This design was run with a modified .lib file in place of the original IHP SG13G2 PDK's. Gate delays, capacitances and power were changed (see the excerpt below), so these are not the results of the original IHP SG13G2. The PDK's .lef, .gds and wire RC files are unchanged.

### config.mk
export PLATFORM = ihp-sg13g2
export DESIGN_NAME = lpf_line_feeder
export DESIGN_NICKNAME = d
export VERILOG_FILES = /design/src/rtl/lpf_line_feeder.sv
export SDC_FILE = /design/constraint.sdc
export NUM_CORES = 1
export LEC_CHECK = 0
export ABC_AREA = 1
export BUFFER_PORTS_ARGS = -buffer_cell sg13g2_buf_2
export CAP_MARGIN = 15
export CORE_MARGIN = 20
export CORE_UTILIZATION = 30
export DETAILED_ROUTE_END_ITERATION = 12
export GPL_TIMING_DRIVEN = 0
export LIB_FILES = /design/modified/sg13g2_stdcell_typ_1p20V_25C.lib
export SYNTH_ARGS = -nofsm -noshare
export SYNTH_HDL_FRONTEND = slang
export SYNTH_SLANG_ARGS = --single-unit
### constraint.sdc
create_clock -name Clk -period 3.6 [get_ports Clk]
set_input_delay 0.36 -clock Clk [delete_from_list [all_inputs] [get_ports Clk]]
set_output_delay 0.36 -clock Clk [all_outputs]
set_load 0.02 [all_outputs]
### src/rtl/lpf_line_feeder.sv
// lpf_line_feeder: line-oriented front end for the luma LPF/FIR.
// Accepts one line at a time over valid/ready and pushes it to the FIR.
// Each line is edge-padded with P=(FW-1)/2 copies of the first and last pixel.
module lpf_line_feeder #(
  parameter int DW = 10,
  parameter int FW = 7,
  parameter int LW = 12
) (
  input  logic          Clk,
  input  logic          Rst,
  input  logic          Clear,
  input  logic [LW-1:0] LineLen,
  input  logic [DW-1:0] PixIn,
  input  logic          PixInVld,
  input  logic          PixInSol,
  output logic          PixInRdy,
  output logic [DW-1:0] DataIn,
  output logic          DataInVld,
  output logic          LineDone,
  output logic          Busy,
  output logic          Err
);

  localparam int P  = (FW - 1) / 2;
  // The pad counter only needs to reach P-1.
  localparam int PW = (P > 1) ? $clog2(P) : 1;
  localparam logic [PW-1:0] PAD_LAST = PW'(P - 1);

  localparam logic [1:0] ST_IDLE = 2'd0;
  localparam logic [1:0] ST_PRE  = 2'd1;
  localparam logic [1:0] ST_BODY = 2'd2;
  localparam logic [1:0] ST_POST = 2'd3;

  logic [1:0]    state_r,    state_nxt_s;
  logic [PW-1:0] pad_cnt_r,  pad_nxt_s;
  logic [LW-1:0] pix_cnt_r,  pix_nxt_s;
  logic [LW-1:0] len_r,      len_nxt_s;
  logic [DW-1:0] last_r,     last_nxt_s;
  logic [DW-1:0] data_in_r;
  logic          data_vld_r;
  logic          line_done_r, done_nxt_s;
  logic          busy_r;
  logic          err_r,      err_nxt_s;
  logic          launch_s;
  logic [DW-1:0] launch_data_s;
  logic          accept_s;
  logic [LW-1:0] pix_inc_s;

  // Ready follows the state only; a pending reset/clear blocks any accept.
  assign PixInRdy  = ~Rst & ~Clear & ((state_r == ST_IDLE) | (state_r == ST_BODY));
  assign accept_s  = PixInVld & PixInRdy;
  assign pix_inc_s = pix_cnt_r + LW'(1);

  // Next-state, counter updates and sample launch selection.
  always_comb begin
    state_nxt_s   = state_r;
    pad_nxt_s     = pad_cnt_r;
    pix_nxt_s     = pix_cnt_r;
    len_nxt_s     = len_r;
    last_nxt_s    = last_r;
    done_nxt_s    = 1'b0;
    err_nxt_s     = err_r;
    launch_s      = 1'b0;
    launch_data_s = last_r;
    case (state_r)
      ST_IDLE: begin
        if (accept_s) begin
          if (PixInSol) begin
            if (LineLen != LW'(0)) begin
              len_nxt_s     = LineLen;
              last_nxt_s    = PixIn;
              launch_s      = 1'b1;
              launch_data_s = PixIn;
              pix_nxt_s     = LW'(1);
              pad_nxt_s     = PW'(0);
              state_nxt_s   = ST_PRE;
            end else begin
              // Empty line: nothing to filter, just report completion.
              done_nxt_s = 1'b1;
            end
          end else begin
            err_nxt_s = 1'b1;
          end
        end else begin
          state_nxt_s = ST_IDLE;
        end
      end
      ST_PRE: begin
        launch_s = 1'b1;
        if (pad_cnt_r == PAD_LAST) begin
          pad_nxt_s   = PW'(0);
          state_nxt_s = (len_r > LW'(1)) ? ST_BODY : ST_POST;
        end else begin
          pad_nxt_s = pad_cnt_r + PW'(1);
        end
      end
      ST_BODY: begin
        if (accept_s) begin
          launch_s      = 1'b1;
          launch_data_s = PixIn;
          last_nxt_s    = PixIn;
          pix_nxt_s     = pix_inc_s;
          if (PixInSol) begin
            err_nxt_s = 1'b1;
          end else begin
            err_nxt_s = err_r;
          end
          if (pix_inc_s == len_r) begin
            pad_nxt_s   = PW'(0);
            state_nxt_s = ST_POST;
          end else begin
            state_nxt_s = ST_BODY;
          end
        end else begin
          state_nxt_s = ST_BODY;
        end
      end
      ST_POST: begin
        launch_s = 1'b1;
        if (pad_cnt_r == PAD_LAST) begin
          pad_nxt_s   = PW'(0);
          pix_nxt_s   = LW'(0);
          done_nxt_s  = 1'b1;
          state_nxt_s = ST_IDLE;
        end else begin
          pad_nxt_s = pad_cnt_r + PW'(1);
        end
      end
      default: begin
        state_nxt_s = ST_IDLE;
        pad_nxt_s   = PW'(0);
        pix_nxt_s   = LW'(0);
      end
    endcase
  end

  // State, counters and registered outputs; Rst and Clear abandon any line.
  always_ff @(posedge Clk) begin
    if (Rst || Clear) begin
      state_r     <= ST_IDLE;
      pad_cnt_r   <= PW'(0);
      pix_cnt_r   <= LW'(0);
      len_r       <= LW'(0);
      last_r      <= DW'(0);
      data_in_r   <= DW'(0);
      data_vld_r  <= 1'b0;
      line_done_r <= 1'b0;
      busy_r      <= 1'b0;
      err_r       <= 1'b0;
    end else begin
      state_r     <= state_nxt_s;
      pad_cnt_r   <= pad_nxt_s;
      pix_cnt_r   <= pix_nxt_s;
      len_r       <= len_nxt_s;
      last_r      <= last_nxt_s;
      data_in_r   <= launch_s ? launch_data_s : data_in_r;
      data_vld_r  <= launch_s;
      line_done_r <= done_nxt_s;
      // Busy spans the whole output window, including the final strobe.
      busy_r      <= launch_s | (state_nxt_s != ST_IDLE);
      err_r       <= err_nxt_s;
    end
  end

  assign DataIn    = data_in_r;
  assign DataInVld = data_vld_r;
  assign LineDone  = line_done_r;
  assign Busy      = busy_r;
  assign Err       = err_r;

endmodule

### ihp-sg13g2_excerpts/config.mk
# From ihp-sg13g2/config.mk (excerpt)
# The design's config.mk overrides what is set with ?=.
export DONT_USE_CELLS += \
sg13g2_lgcp_1 \
sg13g2_sighold \
sg13g2_slgcp_1 \
sg13g2_dfrbp_2
export CORE_MARGIN ?= 17.5
export PLACE_DENSITY ?= 0.65
export MIN_ROUTING_LAYER    ?= Metal2
export MAX_ROUTING_LAYER    ?= Metal5
### ihp-sg13g2_excerpts/tech.lef
# From ihp-sg13g2/lef/sg13g2_tech.lef (excerpt)
LAYER Metal1
  TYPE ROUTING ;
  DIRECTION HORIZONTAL ;
  PITCH 0.42 ;
  WIDTH 0.16 ;
END Metal1
LAYER Metal2
  TYPE ROUTING ;
  DIRECTION VERTICAL ;
  PITCH 0.48 ;
  WIDTH 0.20 ;
END Metal2
LAYER Metal3
  TYPE ROUTING ;
  DIRECTION HORIZONTAL ;
  PITCH 0.42 ;
  WIDTH 0.20 ;
END Metal3
LAYER Metal4
  TYPE ROUTING ;
  DIRECTION VERTICAL ;
  PITCH 0.48 ;
  WIDTH 0.20 ;
END Metal4
LAYER Metal5
  TYPE ROUTING ;
  DIRECTION HORIZONTAL ;
  PITCH 0.42 ;
  WIDTH 0.20 ;
END Metal5
# From ihp-sg13g2/lef/sg13g2_stdcell.lef (excerpt)
SITE CoreSite
  CLASS CORE ;
  SIZE 0.48 BY 3.78 ;
END CoreSite
### ihp-sg13g2_excerpts/setRC.tcl
# From ihp-sg13g2/setRC.tcl (excerpt)
# kohm/um and pF/um, for estimates until the routed wires are extracted.
set_layer_rc -layer Metal2 -resistance 2.53519E-03 -capacitance 1.69121E-04
set_layer_rc -layer Metal3 -resistance 1.54329E-03 -capacitance 1.82832E-04
set_layer_rc -layer Metal4 -resistance 6.31424E-04 -capacitance 1.66454E-04
set_layer_rc -layer Metal5 -resistance 6.84051E-04 -capacitance 8.57431E-05
set_wire_rc -signal -resistance 2.07259E-03 -capacitance 1.73072E-04
set_wire_rc -clock -resistance 2.48603E-03 -capacitance 1.44812E-04
### ihp-sg13g2_excerpts/modified/cells.lib
/* modified .lib: these are not the original PDK's values */
/* Excerpt of the modified library that the flow read. It holds, for a selection of cell families,
   the type with the most instances after synthesis of run 1. Some cells of the worst setup path
   after layout of run 1 are included. Some of that path's arcs have their delay table, with only
   the index points near the path's slews and loads. Where several tables fit an arc's edges, the
   slowest sets its delay; tables that set no delay on this path are left out. The other tables are
   samples, cut to their first index points. Other cells, attributes and tables are omitted. */
/* /design/modified/sg13g2_stdcell_typ_1p20V_25C.lib (modified) */
library (sg13g2_stdcell_typ_1p20V_25C) {
  delay_model : table_lookup;
  capacitive_load_unit (1,pf);
  leakage_power_unit : "1pW";
  time_unit : "1ns";
  voltage_unit : "1V";
  input_threshold_pct_fall : 50;
  input_threshold_pct_rise : 50;
  nom_voltage : 1.2;
  output_threshold_pct_fall : 50;
  output_threshold_pct_rise : 50;
  slew_lower_threshold_pct_fall : 20;
  slew_lower_threshold_pct_rise : 20;
  slew_upper_threshold_pct_fall : 80;
  slew_upper_threshold_pct_rise : 80;
  power_lut_template (POWER_7x7ds1) {
    variable_1 : input_transition_time;
    variable_2 : total_output_net_capacitance;
  }
  lu_table_template (TIMING_DELAY_7x7ds1) {
    variable_1 : input_net_transition;
    variable_2 : total_output_net_capacitance;
  }
  power_lut_template (passive_POWER_7x1ds1) {
    variable_1 : input_transition_time;
  }
  cell (sg13g2_a21oi_1) {
    area : 9.072;
    cell_leakage_power : 43.5013;
    pin (Y) {
      direction : "output";
      function : "!((A1*A2)+B1)";
      max_capacitance : 0.3;
      timing () {
        related_pin : "A1";
        timing_sense : negative_unate;
        timing_type : combinational;
        cell_fall (TIMING_DELAY_7x7ds1) {
          index_1 ("0.0186, 0.0966");
          index_2 ("0.001, 0.0234");
          values ( \
            "0.0323795, 0.110107", \
            "0.0562787, 0.144555" \
          );
        }
      }
      internal_power () {
        related_pin : "B1";
        rise_power (POWER_7x7ds1) {
          index_1 ("0.0186, 0.0966");
          index_2 ("0.001, 0.0234");
          values ( \
            "0.00359379, 0.00431083", \
            "0.00349853, 0.00391202" \
          );
        }
      }
    }
    pin (A1) {
      direction : "input";
      capacitance : 0.00412907;
    }
    pin (A2) {
      direction : "input";
      capacitance : 0.0041778;
    }
    pin (B1) {
      direction : "input";
      capacitance : 0.00394326;
    }
  }
  cell (sg13g2_buf_1) {
    area : 7.2576;
    cell_leakage_power : 80.5314;
    pin (X) {
      direction : "output";
      function : "A";
      max_capacitance : 0.3;
      timing () {
        related_pin : "A";
        timing_sense : positive_unate;
        timing_type : combinational;
        cell_rise (TIMING_DELAY_7x7ds1) {
          index_1 ("0.0186, 0.0966");
          index_2 ("0.001, 0.0234, 0.039");
          values ( \
            "0.0521859, 0.121081, 0.166836", \
            "0.087123, 0.156689, 0.202519" \
          );
        }
      }
    }
    pin (A) {
      direction : "input";
      capacitance : 0.00262553;
    }
  }
  cell (sg13g2_dfrbpq_1) {
    area : 48.9888;
    cell_leakage_power : 321.625;
    pin (Q) {
      direction : "output";
      function : "IQ";
      max_capacitance : 0.3;
      timing () {
        related_pin : "CLK";
        timing_sense : non_unate;
        timing_type : rising_edge;
        cell_rise (TIMING_DELAY_7x7ds1) {
          index_1 ("0.0186, 0.0966, 0.174");
          index_2 ("0.039, 0.0648");
          values ( \
            "0.381416, 0.484908", \
            "0.436513, 0.53949", \
            "0.473286, 0.576248" \
          );
        }
      }
    }
    pin (CLK) {
      direction : "input";
      capacitance : 0.00409913;
      internal_power () {
        rise_power (passive_POWER_7x1ds1) {
          index_1 ("0.0186, 0.0966");
          values ( \
            "0.0118201, 0.0114067" \
          );
        }
      }
    }
    pin (D) {
      direction : "input";
      capacitance : 0.00210104;
    }
    pin (RESET_B) {
      direction : "input";
      capacitance : 0.00752826;
    }
    ff (IQ,IQN) {
      clear : "RESET_B'";
      clocked_on : "CLK";
      next_state : "D";
    }
  }
  cell (sg13g2_inv_1) {
    area : 5.4432;
    cell_leakage_power : 34.6518;
    pin (Y) {
      direction : "output";
      function : "!(A)";
      max_capacitance : 0.3;
    }
    pin (A) {
      direction : "input";
      capacitance : 0.00395708;
    }
  }
  cell (sg13g2_inv_2) {
    area : 7.2576;
    pin (Y) {
      direction : "output";
      function : "!(A)";
      max_capacitance : 0.6;
      timing () {
        related_pin : "A";
        timing_sense : negative_unate;
        timing_type : combinational;
        cell_rise (TIMING_DELAY_7x7ds1) {
          index_1 ("0.0186, 0.0966, 0.174, 0.3294");
          index_2 ("0.001, 0.0468");
          values ( \
            "0.0175242, 0.0826161", \
            "0.0329902, 0.124182", \
            "0.0405, 0.156903", \
            "0.0494648, 0.207845" \
          );
        }
      }
    }
    pin (A) {
      direction : "input";
      capacitance : 0.00783133;
    }
  }
  cell (sg13g2_nand2_1) {
    area : 7.2576;
    cell_leakage_power : 38.1854;
    pin (Y) {
      direction : "output";
      function : "!(A*B)";
      max_capacitance : 0.3;
    }
    pin (A) {
      direction : "input";
      capacitance : 0.0034054;
    }
    pin (B) {
      direction : "input";
      capacitance : 0.00351418;
    }
  }
  cell (sg13g2_nand4_1) {
    area : 10.8864;
    pin (Y) {
      direction : "output";
      function : "!(A*B*C*D)";
      max_capacitance : 0.3;
      timing () {
        related_pin : "A";
        timing_sense : negative_unate;
        timing_type : combinational;
        cell_fall (TIMING_DELAY_7x7ds1) {
          index_1 ("0.0186, 0.0966");
          index_2 ("0.001, 0.0234, 0.039");
          values ( \
            "0.0537137, 0.222037, 0.337192", \
            "0.0782868, 0.253331, 0.368917" \
          );
        }
      }
    }
    pin (A) {
      direction : "input";
      capacitance : 0.00338782;
    }
    pin (B) {
      direction : "input";
      capacitance : 0.0035522;
    }
    pin (C) {
      direction : "input";
      capacitance : 0.0035743;
    }
    pin (D) {
      direction : "input";
      capacitance : 0.00353922;
    }
  }
  cell (sg13g2_nor2_1) {
    area : 7.2576;
    cell_leakage_power : 33.9986;
    pin (Y) {
      direction : "output";
      function : "!(A+B)";
      max_capacitance : 0.3;
      timing () {
        related_pin : "A";
        timing_sense : negative_unate;
        timing_type : combinational;
        cell_rise (TIMING_DELAY_7x7ds1) {
          index_1 ("0.0186, 0.0966");
          index_2 ("0.001, 0.0234, 0.039");
          values ( \
            "0.0599855, 0.247271, 0.375655", \
            "0.0938232, 0.291777, 0.420593" \
          );
        }
      }
    }
    pin (A) {
      direction : "input";
      capacitance : 0.00352719;
    }
    pin (B) {
      direction : "input";
      capacitance : 0.00338611;
    }
  }
  cell (sg13g2_o21ai_1) {
    area : 9.072;
    cell_leakage_power : 51.9224;
    pin (Y) {
      direction : "output";
      function : "!((A1+A2)*B1)";
      max_capacitance : 0.3;
      timing () {
        related_pin : "A1";
        timing_sense : negative_unate;
        timing_type : combinational;
        cell_rise (TIMING_DELAY_7x7ds1) {
          index_1 ("0.0186, 0.0966");
          index_2 ("0.001, 0.0234, 0.039");
          values ( \
            "0.090236, 0.301896, 0.446828", \
            "0.12872, 0.345643, 0.490957" \
          );
        }
      }
      internal_power () {
        related_pin : "B1";
        rise_power (POWER_7x7ds1) {
          index_1 ("0.0186, 0.0966");
          index_2 ("0.001, 0.0234");
          values ( \
            "0.00179519, 0.00233957", \
            "0.00163261, 0.00208938" \
          );
        }
      }
    }
    pin (A1) {
      direction : "input";
      capacitance : 0.0043493;
    }
    pin (A2) {
      direction : "input";
      capacitance : 0.00430937;
    }
    pin (B1) {
      direction : "input";
      capacitance : 0.00414042;
    }
  }
  cell (sg13g2_tiehi) {
    area : 7.2576;
    cell_leakage_power : 23.2264;
    pin (L_HI) {
      direction : "output";
      function : "1";
    }
  }
  cell (sg13g2_xnor2_1) {
    area : 14.5152;
    cell_leakage_power : 148.023;
    pin (Y) {
      direction : "output";
      function : "!(A^B)";
      max_capacitance : 0.3;
      timing () {
        related_pin : "B";
        timing_sense : positive_unate;
        timing_type : combinational;
        when : "A";
        cell_rise (TIMING_DELAY_7x7ds1) {
          index_1 ("0.0966, 0.174");
          index_2 ("0.001, 0.0234");
          values ( \
            "0.0832747, 0.139989", \
            "0.100994, 0.15845" \
          );
        }
      }
      timing () {
        related_pin : "B";
        timing_sense : non_unate;
        timing_type : combinational;
        cell_rise (TIMING_DELAY_7x7ds1) {
          index_1 ("0.0186, 0.0966, 0.174");
          index_2 ("0.001, 0.0234");
          values ( \
            "0.0391262, 0.149574", \
            "0.0626145, 0.179465", \
            "0.0773453, 0.207913" \
          );
        }
      }
    }
    pin (A) {
      direction : "input";
      capacitance : 0.00668993;
    }
    pin (B) {
      direction : "input";
      capacitance : 0.00605509;
    }
  }
}
Results with the modified .lib:
Word-level counts from Yosys, hierarchy flattened:

Cells that the tools add are included.
Widths: inputs -> output; s select.

* bits in registers: 52
* bits of input ports: 27
* output and inout port bits: 15
* logic and storage cells: 86

* equality and inequality tests: 13
* add/sub/neg operators: 2
* $lt $le $gt $ge: 1
* bitwise logic cells: 7
* muxes and demuxes: 42
* reductions and logical operators: 11

Operators with widths (number)
* $mux 12: 5
* $mux 10: 4
* $pmux 12 s3: 1
* $mux 2: 12
* $pmux 10 s2: 1
* $mux 1: 14
* $add 12x1->12 const B: 1
* $eq 12x12->1: 1
* $gt 12x1->1 const B: 1
* $ne 2x2->1 const B: 6
* $reduce_bool 12->1: 1
* $reduce_and 5->1: 2
* $pmux 2 s4: 1
* $eq 2x2->1 const B: 3
* $pmux 2 s3: 1
* $reduce_and 6->1: 1
* $ne 2x1->1 const B: 2
* $pmux 1 s2: 2
* $reduce_and 4->1: 1
* $reduce_bool 2->1: 2
* $and 1x1->1: 3
* $pmux 1 s3: 1
* $reduce_bool 3->1: 1
* $add 2x1->2 const B: 1
* other kinds (6): 8

Longest topological paths before layout:

Gate-level depths: netlist of run 1.

* depth after elaboration: 8
* mapped depth: 16
* mapped depth without buffers: 15

Worst setup path after synthesis of run 1:

Ideal clock, no wire load.

* path type: register to register
* start: register pix_cnt_r[0]
* end: register pad_cnt_r[0]
* cell stages (with the launch flop): 15
* clock period less this slack: 1.687 ns
* setup time: 0.183 ns
* setup slack: 1.913 ns
* buffers on the path: 0
* arrival time: 1.505 ns
* data required time: 3.417 ns
* cells stage by stage: dfrbpq_1 -> nand2_2 -> inv_2 -> nand4_1 -> inv_2 -> nand4_1 -> inv_2 -> nand4_1 -> xnor2_1 -> xnor2_1 -> nand3_1 -> nand2_1 -> nand2_2 -> nand2_1 -> a21oi_1

* cells in the longest elaborated chain, start to end: 4

RTL lines
* from (decl): RTL line 36 `logic [LW-1:0] pix_cnt_r, pix_nxt_s;`
* from (signal assigned): RTL line 153 `pix_cnt_r <= pix_nxt_s;`
* $add 12x1->12: RTL line 52 `assign pix_inc_s = pix_cnt_r + LW'(1);`
* $eq 12x12->1: RTL line 108 `if (pix_inc_s == len_r) begin`
* $ne 2x1->1 (no line)
* $reduce_and 5->1 (no line)
* to (signal assigned): RTL line 152 `pad_cnt_r <= pad_nxt_s;`
* to (decl): RTL line 35 `logic [PW-1:0] pad_cnt_r, pad_nxt_s;`

Every way passes these cells.
A chain may end at the register's enable or synchronous reset.

Worst setup path in the final report of run 1:

* start: register pix_cnt_r[0]
* end: register pad_cnt_r[1]

Same word-level chain as after synthesis.

Cells and area after synthesis of run 1, for the excerpt's cell types:

Instances and area
* dfrbpq_1: number 52, area of all instances 2547.4 µm²
* a21oi_1: number 46, area of all instances 417.3 µm²
* nand2_1: number 37, area of all instances 268.5 µm²
* o21ai_1: number 33, area of all instances 299.4 µm²
* inv_1: number 29, area of all instances 157.9 µm²
* xnor2_1: number 20, area of all instances 290.3 µm²
* nor2_1: number 16, area of all instances 116.1 µm²
* buf_1: number 8, area of all instances 58.1 µm²
* inv_2: number 4, area of all instances 29.0 µm²
* nand4_1: number 3, area of all instances 32.7 µm²
* tiehi: number 1, area of all instances 7.3 µm²
* types not in the excerpt (10): number 54, area of all instances 535.1 µm²
* total: number 303, area of all instances 4759.1 µm²

Worst setup path after layout of run 1, arc by arc:

Loads are pin plus wire capacitance. Wire resistance can move a delay away from a plain table lookup.

* path type: register to register
* clock arrival at the launching flip-flop: 0.2646 ns

Arcs
* dfrbpq_1: arc CLK to Q, edge in and out rise to rise, wire delay to the input 0.0000 ns, slew at the input 0.0644 ns, fanout 6, load capacitance 0.0443 pF, cell delay 0.4348 ns, arrival at the output 0.6994 ns
* nand2_2: arc A to Y, edge in and out rise to fall, wire delay to the input 0.0004 ns, slew at the input 0.2652 ns, fanout 2, load capacitance 0.0169 pF, cell delay 0.1208 ns, arrival at the output 0.8206 ns
* inv_2: arc A to Y, edge in and out fall to rise, wire delay to the input 0.0002 ns, slew at the input 0.0922 ns, fanout 2, load capacitance 0.0083 pF, cell delay 0.0465 ns, arrival at the output 0.8673 ns
* nand4_1: arc A to Y, edge in and out rise to fall, wire delay to the input 0.0001 ns, slew at the input 0.0360 ns, fanout 2, load capacitance 0.0151 pF, cell delay 0.1662 ns, arrival at the output 1.0335 ns
* inv_2: arc A to Y, edge in and out fall to rise, wire delay to the input 0.0001 ns, slew at the input 0.1890 ns, fanout 3, load capacitance 0.0122 pF, cell delay 0.0709 ns, arrival at the output 1.1045 ns
* nand4_1: arc A to Y, edge in and out rise to fall, wire delay to the input 0.0001 ns, slew at the input 0.0568 ns, fanout 2, load capacitance 0.0173 pF, cell delay 0.1908 ns, arrival at the output 1.2954 ns
* inv_2: arc A to Y, edge in and out fall to rise, wire delay to the input 0.0002 ns, slew at the input 0.2135 ns, fanout 3, load capacitance 0.0152 pF, cell delay 0.0822 ns, arrival at the output 1.3778 ns
* nand4_1: arc A to Y, edge in and out rise to fall, wire delay to the input 0.0001 ns, slew at the input 0.0668 ns, fanout 1, load capacitance 0.0073 pF, cell delay 0.1172 ns, arrival at the output 1.4950 ns
* xnor2_1: arc B to Y, edge in and out fall to rise, wire delay to the input 0.0000 ns, slew at the input 0.1211 ns, fanout 2, load capacitance 0.0145 pF, cell delay 0.1403 ns, arrival at the output 1.6354 ns
* xnor2_1: arc B to Y, edge in and out rise to rise, wire delay to the input 0.0002 ns, slew at the input 0.1276 ns, fanout 1, load capacitance 0.0047 pF, cell delay 0.0999 ns, arrival at the output 1.7354 ns
* nand3_1: arc B to Y, edge in and out rise to fall, wire delay to the input 0.0000 ns, slew at the input 0.0699 ns, fanout 2, load capacitance 0.0124 pF, cell delay 0.1335 ns, arrival at the output 1.8689 ns
* nand2_1: arc A to Y, edge in and out fall to rise, wire delay to the input 0.0002 ns, slew at the input 0.1176 ns, fanout 1, load capacitance 0.0079 pF, cell delay 0.0702 ns, arrival at the output 1.9394 ns
* nand2_2: arc A to Y, edge in and out rise to fall, wire delay to the input 0.0001 ns, slew at the input 0.0545 ns, fanout 2, load capacitance 0.0097 pF, cell delay 0.0548 ns, arrival at the output 1.9943 ns
* nand2_1: arc A to Y, edge in and out fall to rise, wire delay to the input 0.0001 ns, slew at the input 0.0426 ns, fanout 1, load capacitance 0.0062 pF, cell delay 0.0427 ns, arrival at the output 2.0371 ns
* a21oi_1: arc A1 to Y, edge in and out rise to fall, wire delay to the input 0.0000 ns, slew at the input 0.0451 ns, fanout 1, load capacitance 0.0048 pF, cell delay 0.0544 ns, arrival at the output 2.0915 ns

* arrival time: 2.0916 ns
* data required time: 3.7044 ns
* setup slack: 1.6129 ns

Results with the modified .lib:
==> results of run 1 <==
-- Yosys cell counts --
cell type / number / area, um^2
sg13g2_a21o_1: 1 / 12.7
sg13g2_a21oi_1: 46 / 417
sg13g2_a22oi_1: 3 / 32.5
sg13g2_buf_1: 8 / 58.1
sg13g2_buf_2: 4 / 36.3
sg13g2_buf_4: 2 / 29.0
sg13g2_dfrbpq_1: 52 / 2550
sg13g2_inv_1: 29 / 158
sg13g2_inv_2: 4 / 29.0
sg13g2_inv_4: 1 / 10.9
sg13g2_nand2_1: 37 / 269
sg13g2_nand2_2: 4 / 43.5
sg13g2_nand2b_1: 17 / 154
sg13g2_nand3_1: 13 / 118
sg13g2_nand4_1: 3 / 32.7
sg13g2_nor2_1: 16 / 116
sg13g2_nor2_2: 3 / 32.7
sg13g2_nor4_1: 6 / 65.3
sg13g2_o21ai_1: 33 / 299
sg13g2_tiehi: 1 / 7.26
sg13g2_xnor2_1: 20 / 290
-- through the flow --
stage | hold WS, ps | util [%] | cells
after floorplan | 380 | - | 354
after global placement | 386 | 36.2 | 395
after detailed placement | 397 | 36.8 | 409
after CTS | 363 | 38.1 | 422
after global routing | 363 | 38.1 | 422
final | 375 | 38.1 | 422
-- critical path, cell delays in order (launching register included) --
cell	delay [ps]
sg13g2_dfrbpq_1	430
sg13g2_nand2_2	120
sg13g2_inv_2	50
sg13g2_nand4_1	170
sg13g2_inv_2	70
sg13g2_nand4_1	190
sg13g2_inv_2	80
sg13g2_nand4_1	120
sg13g2_xnor2_1	140
sg13g2_xnor2_1	100
sg13g2_nand3_1	130
sg13g2_nand2_1	70
sg13g2_nand2_2	50
sg13g2_nand2_1	40
sg13g2_a21oi_1	50
-- power breakdown --
group | total (mW) | internal (mW) | switching [mW]
clock | 0.339 | 0.179 | 0.160
sequential | 0.841 | 0.838 | 0.00289
combinational | 0.0669 | 0.0274 | 0.0395
total | 1.25 | 1.04 | 0.202
-- layer usage --
| layer | vias up | share of wire, % | GRT usage [%] |
|---|---|---|---|
| Metal1 | 1220 | - | - |
| Metal2 | 1015 | 56 | 11.9 |
| Metal3 | 30 | 42 | 7.06 |
| Metal4 | 0 | 2.0 | 0.244 |
| Metal5 | - | 0 | 0 |
-- cells by family (layout without fill, tap and decap cells) --
| family | count (synthesis) | count (layout) | share of synthesized area (%) |
|---|---|---|---|
| compound gates | 83 | 83 | 16.0 |
| xor+xnor | 20 | 20 | 6.10 |
| buf+inv | 48 | 116 | 6.75 |
| flops | 52 | 52 | 53.5 |
| other cells | 1 | 52 | 0.153 |
| simple gates | 99 | 99 | 17.5 |
-- worst max-delay path by stage --
| stage | end | slack [ps] | startpoint |
|---|---|---|---|
| 3_3_place_gp | DataIn[4] | 1530 | LineLen[7] |
| 6_report | pad_cnt_r[1] | 1610 | pix_cnt_r[0] |
| 5_1_grt | pad_cnt_r[1] | 1460 | pix_cnt_r[0] |
| 4_1_cts | pad_cnt_r[1] | 1620 | pix_cnt_r[0] |
| 2_1_floorplan | pad_cnt_r[0] | 1910 | pix_cnt_r[0] |
| 3_5_place_dp | DataIn[3] | 1350 | Rst |
-- area by class of cell --
cell class	count	area, um^2	area share [%]
sequential	52	2550	44.0
multi-input combinational	202	1880	32.5
timing repair buffer	55	474	8.18
tie	52	377	6.52
inverter	34	198	3.41
clock buffer	13	189	3.26
buffer	14	123	2.13
-- registers in the layout, indices dropped and copies added, names as in the netlist, 2 cells and up --
signal	cells
pad_cnt_r	2
state_r	2
pix_cnt_r	12
last_r	10
DataIn	10
len_r	12
==> results.txt, run 1 <==
- Result of the run: finished clean
* Pin count of the biggest net entering global routing: 9
* Post-route ant nets: 0
* FP Rows: 32
* GR Overflow Total: 0
* Hold Vio Cnt, Final: 0
- In this run, post-CTS hold repair placed 0 buffers.
* Number of antenna violations at the first check in global routing: 0
* Count of final max-slew check failures: 0
- Total iterations of the first detailed-routing run: 4
- Dividing the final minimum period by the clock period gives ~55%.
- Buffers added to address setup during post-CTS repair amount to 0.
- Post-Syn Instances: between 300 and 400
- Synthesis Warnings: 1
- Finished layout cell area: a little under 6000 um^2
- Final setup viols: 0
* Cell count of the worst reg-to-reg path: 14
- Endpoint of the worst hold path: len_r[1]
- RD Place Congestion: between 0.5 and 0.6
- Setup repair after global routing left no endpoint under its margin.
- Critical Path AT: roughly 2100 ps
* Beginning of the worst hold path: LineLen[1]
- Synthesis instantiated 21 different standard cells from the library.
- After synthesis the netlist holds a flip-flop and latch count of 52.
- Max Clk Rate: 503 MHz
- H-tree depth: 3
- The HPWL after detailed placement is about 7.5 mm.
- Buffers inserted during clock tree synthesis total 9.
* Clock skew after layout: ~4.7 ps
- Global router's overall resource usage: 4.66%
* Metal4 layer wire length in the routed design: around 180 um
* Count of port buffers added during placement: 41
* Synthesized area: 4760 um^2
* Area growth from synthesis to layout: 21.7%
- Buffer levels on the longest clock path: 2
- TritonCTS built the clock tree.
* Leak Pwr: about 250 nW
- The via count of the first global-routing pass was between 2,000 and 2,500.
* Sequential cell area fraction in the yosys report: a little over half
- In this run the vertical extent of the chip is 166 um.
- The clock reaches the later pin of the worst-skew pair after approximately 270 ps.
- The repair_antennas step left the layout with diodes totalling 0.
- Placed inst area: ~5600 um^2
- The average instance in the mapped netlist occupies around 16 um^2.
- Max Cap Violations: 0
- Worst r2r src: pix_cnt_r[0]
* Pins over their fanout limit: 0
* Total routed wire length on the Metal2 layer: slightly above 5 mm
* Kind of path behind the tightest hold check: in2reg
* Register-to-register setup slack: 1610 ps
- In the post-route analysis, the smallest setup slack over all paths is 1610 ps.
- Pin placement for this block handled 42 I/O pins.
* Routed wire length on Metal3: ~3.9 mm
- Relative max-transition margin: 85.4%
- Once the clock tree was built, the resizer swapped 0 gates to a different size.
* Share of cells above drive strength 1: between 10% and 20%
- Fill cells in the final layout number roughly 1,000.
- Number of clock sinks: 52
- Across all layers, the routed design uses around 2,300 vias.
- Worst setup path category: reg2reg
- Place WS: around 1400 ps
- Crit path max fanout: 6
- Buffer cell driving the clock tree root: sg13g2_buf_4
- For this configuration, the core starts out at a cell density of a little under a third.
- Number of stages on the worst hold path: 3
- Data on the critical path is required at its endpoint by 3700 ps.
- At the pin with the least slew margin, the transition time is around 370 ps.
- First-pass GRT wire length: between 10 and 15 mm
- CP startpoint kind: register
* # nets final: 447
- Dividing total power by cell area gives a power density of around 220 nW/um^2.
- The worst register-to-register path ends at pad_cnt_r[1].
* Post-detailed-route wirelength per cell: 21.9 um
- Drt first-iter violations: 93
- Final wirelength: roughly 9.2 mm
- The top cell types in the final layout, fill and taps aside, are sg13g2_dfrbpq_1 (52), sg13g2_tiehi (52), sg13g2_a21oi_1 (46).
* Inserted tap cell count: 0
* DRC errors left: 0
- After clock tree synthesis, the clock-pin slew on the worst setup and hold paths is roughly 60 ps.
- Via count normalized by instance count: between 5 and 6
- The worst-case IR drop observed on VDD is ~2300 uV.
- The routed design could run at a clock period as short as about 2000 ps.
* Worst Setup End Kind: register
* Overall power consumption: roughly 1.2 mW
- Measured along the x axis, the die boundary spans 166 um.
- The floorplan step defined a die boundary enclosing roughly 28,000 um^2.
- After routing, the total negative slack on setup checks comes to 0 ps.
- Area of the core: 15,200 um^2
No activity file was read; power rests on OpenSTA's default activity.
==> run 2, diff against run 1 <==
Clock period 3.6 ns to 2 ns, I/O delays scaled along.
Results with the modified .lib:
==> run 2 against run 1 <==
Net effect:
- clock power grew 80%
- clock skew is essentially flat
- register-to-register slack lost 1500 ps
- non-clock buffer count grew 1
- first-iteration DRC count shrank 15%
- die area is the same
- critical endpoint unchanged
==> results.txt, run 2 (synthesized netlist as in run 1, its figures left out) <==
* Crit path max fanout: 6 (unchanged)
- The first-pass GRT wire length is 14.7 mm (unchanged).
- CTS placed an instance of sg13g2_buf_4 at the clock tree root.
* RD Place Congestion: 0.521 (unchanged)
* Area of the core: 15,200 um^2 (unchanged)
- The number of sinks handled by clock tree synthesis is 52 (unchanged).
- Routed wire length on Metal3: 3.87 mm (+0.16%)
- Critical Path AT: 1970 ps (-120 ps)
- The sum of overflow across all layers after global routing is 0 (unchanged).
- DRC errors left: 0 (unchanged)
* Final wirelength: 9.25 mm (+0.29%)
* Clock-pin slew on the worst setup and hold paths: 60 ps (about the same)
* Clock latency on the worst-skew pair: 270 ps (about the same)
* FP Rows: 32 (unchanged)
- The worst-case headroom to the max-slew limit was 85.5% (+0.096 points).
* Count of port buffers added during placement: 41 (unchanged)
- Total routed wire length on the Metal2 layer: 5.21 mm (+0.54%)
- The horizontal extent of the die came to 166 um (unchanged).
- STA classifies the critical path startpoint as a register.
- The hold buffer count at cts came to 0 (unchanged).
- Metal4 layer wire length in the routed design: 176 um (-3.3%)
- The pre-CTS worst setup slack was -90.0 ps (-1440 ps).
* Placed wire-length estimate: 7.47 mm (unchanged)
- The count of antenna diodes in the layout was 0 (unchanged).
* Fraction of power spent switching nets: 16.2% (-0.018 points)
- Setup repair after global routing left no endpoint under its margin.
* Endpoint required time on the critical path: 2100 ps (-1600 ps)
- The upper clock frequency limit is 536 MHz (+6.5%).
- Final-layout worst hold slack: 216 ps (-159 ps)
- The power share of the combinational group was 5.4% (about the same).
* Hold Vio Cnt, Final: 0 (unchanged)
* Drt first-iter violations: 79 (-15%)
* Buffer levels on the longest clock path: 2 (unchanged)
* Chip Height: 166 um (unchanged)
- The number of antenna violations at the first check in global routing was 0 (unchanged).
* CTS Buf Count: 9 (unchanged)
* Inserted tap cell count: 0 (unchanged)
* # nets final: 448 (+0.22%)
- Overall power consumption: 2.24 mW (+80%)
- Finished layout cell area: 5810 um^2 (+0.28%)
- The number of inserted filler cells in the final layout was 1,004 (-0.20%).
- The power per cell area is 386 nW/um^2 (+80%).
- Initial core utilization: 31.3% (unchanged)
- Internal power contribution: 1.88 mW (+80%)
- The final count of negative-setup-slack endpoints was 0 (unchanged).
- The clock network fraction of total power is 27.2% (about the same).
- CTS tree: done
* Result of the run: finished clean
- The pin count of the biggest net entering global routing is 9 (unchanged).
- The routed wirelength normalized by instance count came to 21.9 um (about the same).
- Compared with the post-synthesis result, the final layout area differs by 22.0%.
* Most common cell after layout, fill and taps aside: sg13g2_tiehi
- The max-fanout violation count came to 0 (unchanged).
- The clock skew was 4.91 ps (+0.184 ps).
- The switching power came to 364 uW (+80%).
- The part of the total power dissipated in sequential elements came to 67.4% (about the same).
- Post-route ant nets: 0 (unchanged)
* Worst setup path category: reg2reg
* Placed inst area: 5600 um^2 (unchanged)
- Setup TNS: 0 ps (unchanged)
- Minimum setup slack in the final design: 134 ps (-1480 ps)
- The path class of the tightest hold or removal check is in2reg.
- The number of max-cap violations came to 0 (unchanged).
- The leakage power of the design was 254 nW (about the same).
- Area of the die: 27,500 um^2 (unchanged)
* Commonest cells after routing, fill and taps aside: sg13g2_tiehi (52), sg13g2_dfrbpq_1 (50), sg13g2_buf_2 (48)
- Worst Setup End Kind: register
- Detailed-route via count: 2,263 (-0.088%)
- The total routing resource utilization after global routing is 4.66% (unchanged).
- IR drop worst, VDD: 4000 uV (+74%)
- I/O pins: 42 (unchanged)
- The pin slew with the least headroom to its limit came to 363 ps (-2.41 ps).
* Count of final max-slew check failures: 0 (unchanged)
* Via count normalized by instance count: 5.35 (-0.32%)
- The part of the cycle the worst path needs came to 93.3% (+38 points).
- The share of post-route cells with drive strength above 1 is 18.2% (+1.1 points).
- The minimum clock period was 1870 ps (-121 ps).
* Largest registers in the final layout: len_r (12), pix_cnt_r (12)
- The number of detailed-route iterations in the first pass is 4 (unchanged).
* H-tree depth: 3 (unchanged)
* Via count of the first global-routing pass: 2,354 (unchanged)
- Top routing layer in use: Metal4
==> run 2: cell count changes in the layout (fill, tap and decap cells not counted), sizes merged <==
cell,change
buf,+1
==> run 2: power by group through the flow <==
stage	combinational, mW	clock (mW)	sequential, mW
global route	0.133	0.660	1.51
finish	0.121	0.610	1.51
CTS	0.119	0.626	1.51
detailed placement	0.119	0	1.54
floorplan	0.0675	0	1.54
global placement	0.112	0	1.54
==> run 2: critical path: stages (launching register included) <==
cell and delay [ps]:
sg13g2_dfrbpq_2 370, sg13g2_nand2_2 100, sg13g2_inv_2 40, sg13g2_nand4_1 140, sg13g2_inv_2 70, sg13g2_nand4_1 190, sg13g2_inv_2 80, sg13g2_nand4_1 120
sg13g2_xnor2_1 140, sg13g2_xnor2_1 100, sg13g2_nand3_1 130, sg13g2_nand2_1 70, sg13g2_nand2_2 50, sg13g2_nand2_1 40, sg13g2_a21oi_1 60
==> run 2: path summary, 6_finish.rpt <==
kind / startpoint / to / slack (ps) / cells after the start
setup / recovery: pix_cnt_r[0] / pad_cnt_r[1] / 130 / 14
hold reg to reg: DataIn[7] / DataIn[7] / 420 / 2
hold / removal: LineLen[1] / len_r[1] / 220 / 3
setup reg to reg: pix_cnt_r[0] / pad_cnt_r[1] / 130 / 14
==> run 2: layout make-up <==
cell class	count	area, um^2	share of cell area (%)
Inverter	34	198	3.41
Clock buffer	13	189	3.25
Buffer	14	123	2.12
Timing Repair Buffer	56	486	8.37
Multi-Input combinational cell	202	1880	32.4
Sequential cell	52	2550	43.9
Tie cell	52	377	6.50
==> run 2: metrics by stage <==
step | cells | utilization, %
global placement | 395 | 36.2
CTS | 422 | 38.1
detailed placement | 409 | 36.8
floorplan | 354 | -
global route | 423 | 38.2
finish | 423 | 38.2
==> run 2: metal layers <==
metal / GRT usage (%) / vias to the layer above
Metal1: - / 1221
Metal2: 11.9 / 1009
Metal3: 7.06 / 33
Metal5: 0 / -
Metal4: 0.244 / 0
==> run 2: what timing repair did <==
action	CTS	global route
resized for setup	0	5
hold endpoints to repair	0	0
setup buffers	0	1
endpoints found under the setup margin	0	25
==> run 3, diff against run 2 <==
--- a/config.mk
+++ b/config.mk
@@ -14,4 +14,5 @@
 export GPL_TIMING_DRIVEN = 0
 export LIB_FILES = /design/modified/sg13g2_stdcell_typ_1p20V_25C.lib
+export SETUP_SLACK_MARGIN = 0.15
 export SYNTH_ARGS = -nofsm -noshare
 export SYNTH_HDL_FRONTEND = slang
==> constraint.sdc (replaced) <==
create_clock -name Clk -period 2 [get_ports Clk]
set_input_delay 0.5 -clock Clk [delete_from_list [all_inputs] [get_ports Clk]]
set_output_delay 0.5 -clock Clk [all_outputs]
set_load 0.02 [all_outputs]
Results with the modified .lib:
==> run 3 against run 2 <==
Net effect:
- via count grew 0.80%
- fmax grew 3.4%
- worst hold slack improved by 200 ps
- clock skew is essentially flat
- critical path depth rose by 3
- largest cell class unchanged
- setup slack better by 62 ps
- utilization up 1.3 points
- clock-buffer cell count unchanged
- global-route usage barely moved
==> results.txt, run 3 (synthesized netlist as in run 1, its figures left out) <==
- Max Cap Violations: 0 (unchanged)
- The share of post-route cells with drive strength above 1 came to 20.6% (+2.4 points).
* Via count of the first global-routing pass: 2,360 (+0.25%)
- The worst setup path is captured at a register.
- I/O pins: 42 (unchanged)
- The part of the cycle the worst path needs was 90.2% (-3.1 points).
- The largest fanout on the critical path was 8 (+2).
* Kind of path behind the tightest hold check: reg2reg
* Initial core utilization: 31.3% (unchanged)
- The number of vias after detailed routing was 2,281 (+0.80%).
- The residual DRC count came to 0 (unchanged).
* H-tree depth: 3 (unchanged)
- The hold slack came to 419 ps (+203 ps).
* Critical Path AT: 1890 ps (-80 ps)
- Pin count of the biggest net entering global routing: 9 (unchanged)
* Diodes inserted: 0 (unchanged)
* Pwr Density: 376 nW/um^2 (-2.7%)
- The mean number of vias per cell was 5.27 (-1.5%).
* Drt first-iter violations: 76 (-3.8%)
- The sum of overflow across all layers after global routing came to 0 (unchanged).
- RD Place Congestion: 0.521 (unchanged)
* Number of placed instances with taps included: 409 (unchanged)
- Clock latency on the worst-skew pair: 260 ps (about the same)
- The total routing resource utilization after global routing is 4.67% (+0.018 points).
* Floorplan die width: 166 um (unchanged)
- The minimum clock period came to 1800 ps (-61.5 ps).
- Chip Height: 166 um (unchanged)
- Transition time at the pin with the least slew margin: 275 ps (-87.5 ps)
* Non-Filler Instances: 433 (+2.4%)
* Area of the core: 15,200 um^2 (unchanged)
- Setup TNS: 0 ps (unchanged)
* Worst setup path category: in2reg
- Pins over their fanout limit: 0 (unchanged)
- Area of the die: 27,500 um^2 (unchanged)
* FP Rows: 32 (unchanged)
- The port buffer count was 41 (unchanged).
- The clock skew was 4.95 ps (+0.0377 ps).
- The first-pass GRT wire length was 14.8 mm (+0.59%).
* CTS tree: done
* Commonest cells after routing, fill and taps aside: sg13g2_tiehi (52), sg13g2_dfrbpq_1 (48), sg13g2_a21oi_1 (46), sg13g2_buf_2 (46), sg13g2_nand2_1 (37)
- The number of antenna violations at the first check in global routing is 0 (unchanged).
- Unrepaired setup endpoints after global routing: true
- The cell sitting at the root of the clock tree is a sg13g2_buf_4.
- The number of detailed-route iterations in the first pass came to 4 (unchanged).
- Post-detailed-route wirelength per cell: 21.9 um (+0.14%)
- Final wirelength: 9.48 mm (+2.5%)
- The upper clock frequency limit was 554 MHz (+3.4%).
* Register-to-register setup slack: 250 ps (+120 ps)
- The worst-case headroom to the max-slew limit is 89.0% (+3.5 points).
- The leakage power of the design is 252 nW (-0.66%).
- The number of pins with negative max-slew slack in the final report was 0 (unchanged).
- The largest registers in the layout are len_r (12), pix_cnt_r (12).
- The required time of the worst setup path came to 2090 ps (about the same).
- CTS Buf Count: 9 (unchanged)
- # nets final: 458 (+2.2%)
- The flow ran to the end, and the final reports show no timing, DRC or antenna violations.
- The half-perimeter wire length of the detailed placement result is 7.47 mm (unchanged).
- Final setup viols: 0 (unchanged)
- The worst voltage drop across the vdd grid was 3780 uV (-5.5%).
- Buffer levels on the longest clock path: 2 (unchanged)
- Inserted tap cell count: 0 (unchanged)
* Area growth from synthesis to layout: 26.1%
- Post-route ant nets: 0 (unchanged)
- The number of sinks handled by clock tree synthesis was 52 (unchanged).
- The clock slew seen by the registers of the worst setup and hold paths came to 60 ps (about the same).
- The hold violation count in the final report was 0 (unchanged).
* Utilization after layout: 39.4% (+1.3 points)
- STA classifies the critical path startpoint as an input pin.
- The library cell used most frequently in the layout, excluding fill and tap cells, is sg13g2_tiehi.
-- run 3: cell count changes in the layout (fill, tap and decap cells not counted), sizes merged --
cell  previous run  this run
buf             83        93
-- run 3: report_power, final --
group	internal [mW]	switching [mW]
logic	0.0586	0.0739
clock network	0.322	0.288
registers	1.51	0.00492
-- run 3: critical path: stages --
cell and delay [ps]:
sg13g2_buf_2 70, sg13g2_nor2_2 90, sg13g2_buf_4 120, sg13g2_buf_8 90
sg13g2_nand2_1 60, sg13g2_inv_2 40, sg13g2_nand2_2 60, sg13g2_inv_2 50
sg13g2_nand2_1 70, sg13g2_inv_2 50, sg13g2_nand3_1 110, sg13g2_buf_8 120
sg13g2_inv_2 40, sg13g2_nor2_2 90, sg13g2_nor2_2 200, sg13g2_a21oi_1 70
sg13g2_a21oi_1 70
-- run 3: worst paths after layout --
| path | start | cells past startpoint | endpoint |
|---|---|---|---|
| hold reg to reg | DataIn[7] | 2 | DataIn[7] |
| setup reg to reg | pix_cnt_r[0] | 14 | pad_cnt_r[1] |
| setup / recovery | Rst | 17 | DataIn[6] |
| hold / removal | DataIn[7] | 2 | DataIn[7] |
-- run 3: repair_timing --
item,CTS,global route
gates resized for setup,12,15
endpoints found under the setup margin,40,38
hold buffers,0,0
setup buffers,2,9
pin swaps,1,8
-- run 3: final cells by class --
type,count,area [um^2]
Sequential cell,52,2550
Timing Repair Buffer,66,635
Inverter,34,203
Multi-Input combinational cell,202,1890
Fill cell,998,9210
Clock buffer,13,189
Buffer,14,147
Tie cell,52,377
-- run 3: metrics by stage --
stage                     cell area, um^2  setup slack, ps  power [mW]
after floorplan                      5130              188        1.61
after global placement               5500             -206        1.65
after detailed placement             5600             -390        1.66
after CTS                            5860              158        2.26
after global routing                 6000              112        2.31
final                                6000              196        2.26
-- run 3: metal layers --
layer / GRT usage, % / wire, um
Metal5: 0 / 0
Metal2: 12.0 / 5270
Metal4: 0.244 / 313
Metal3: 7.05 / 3900
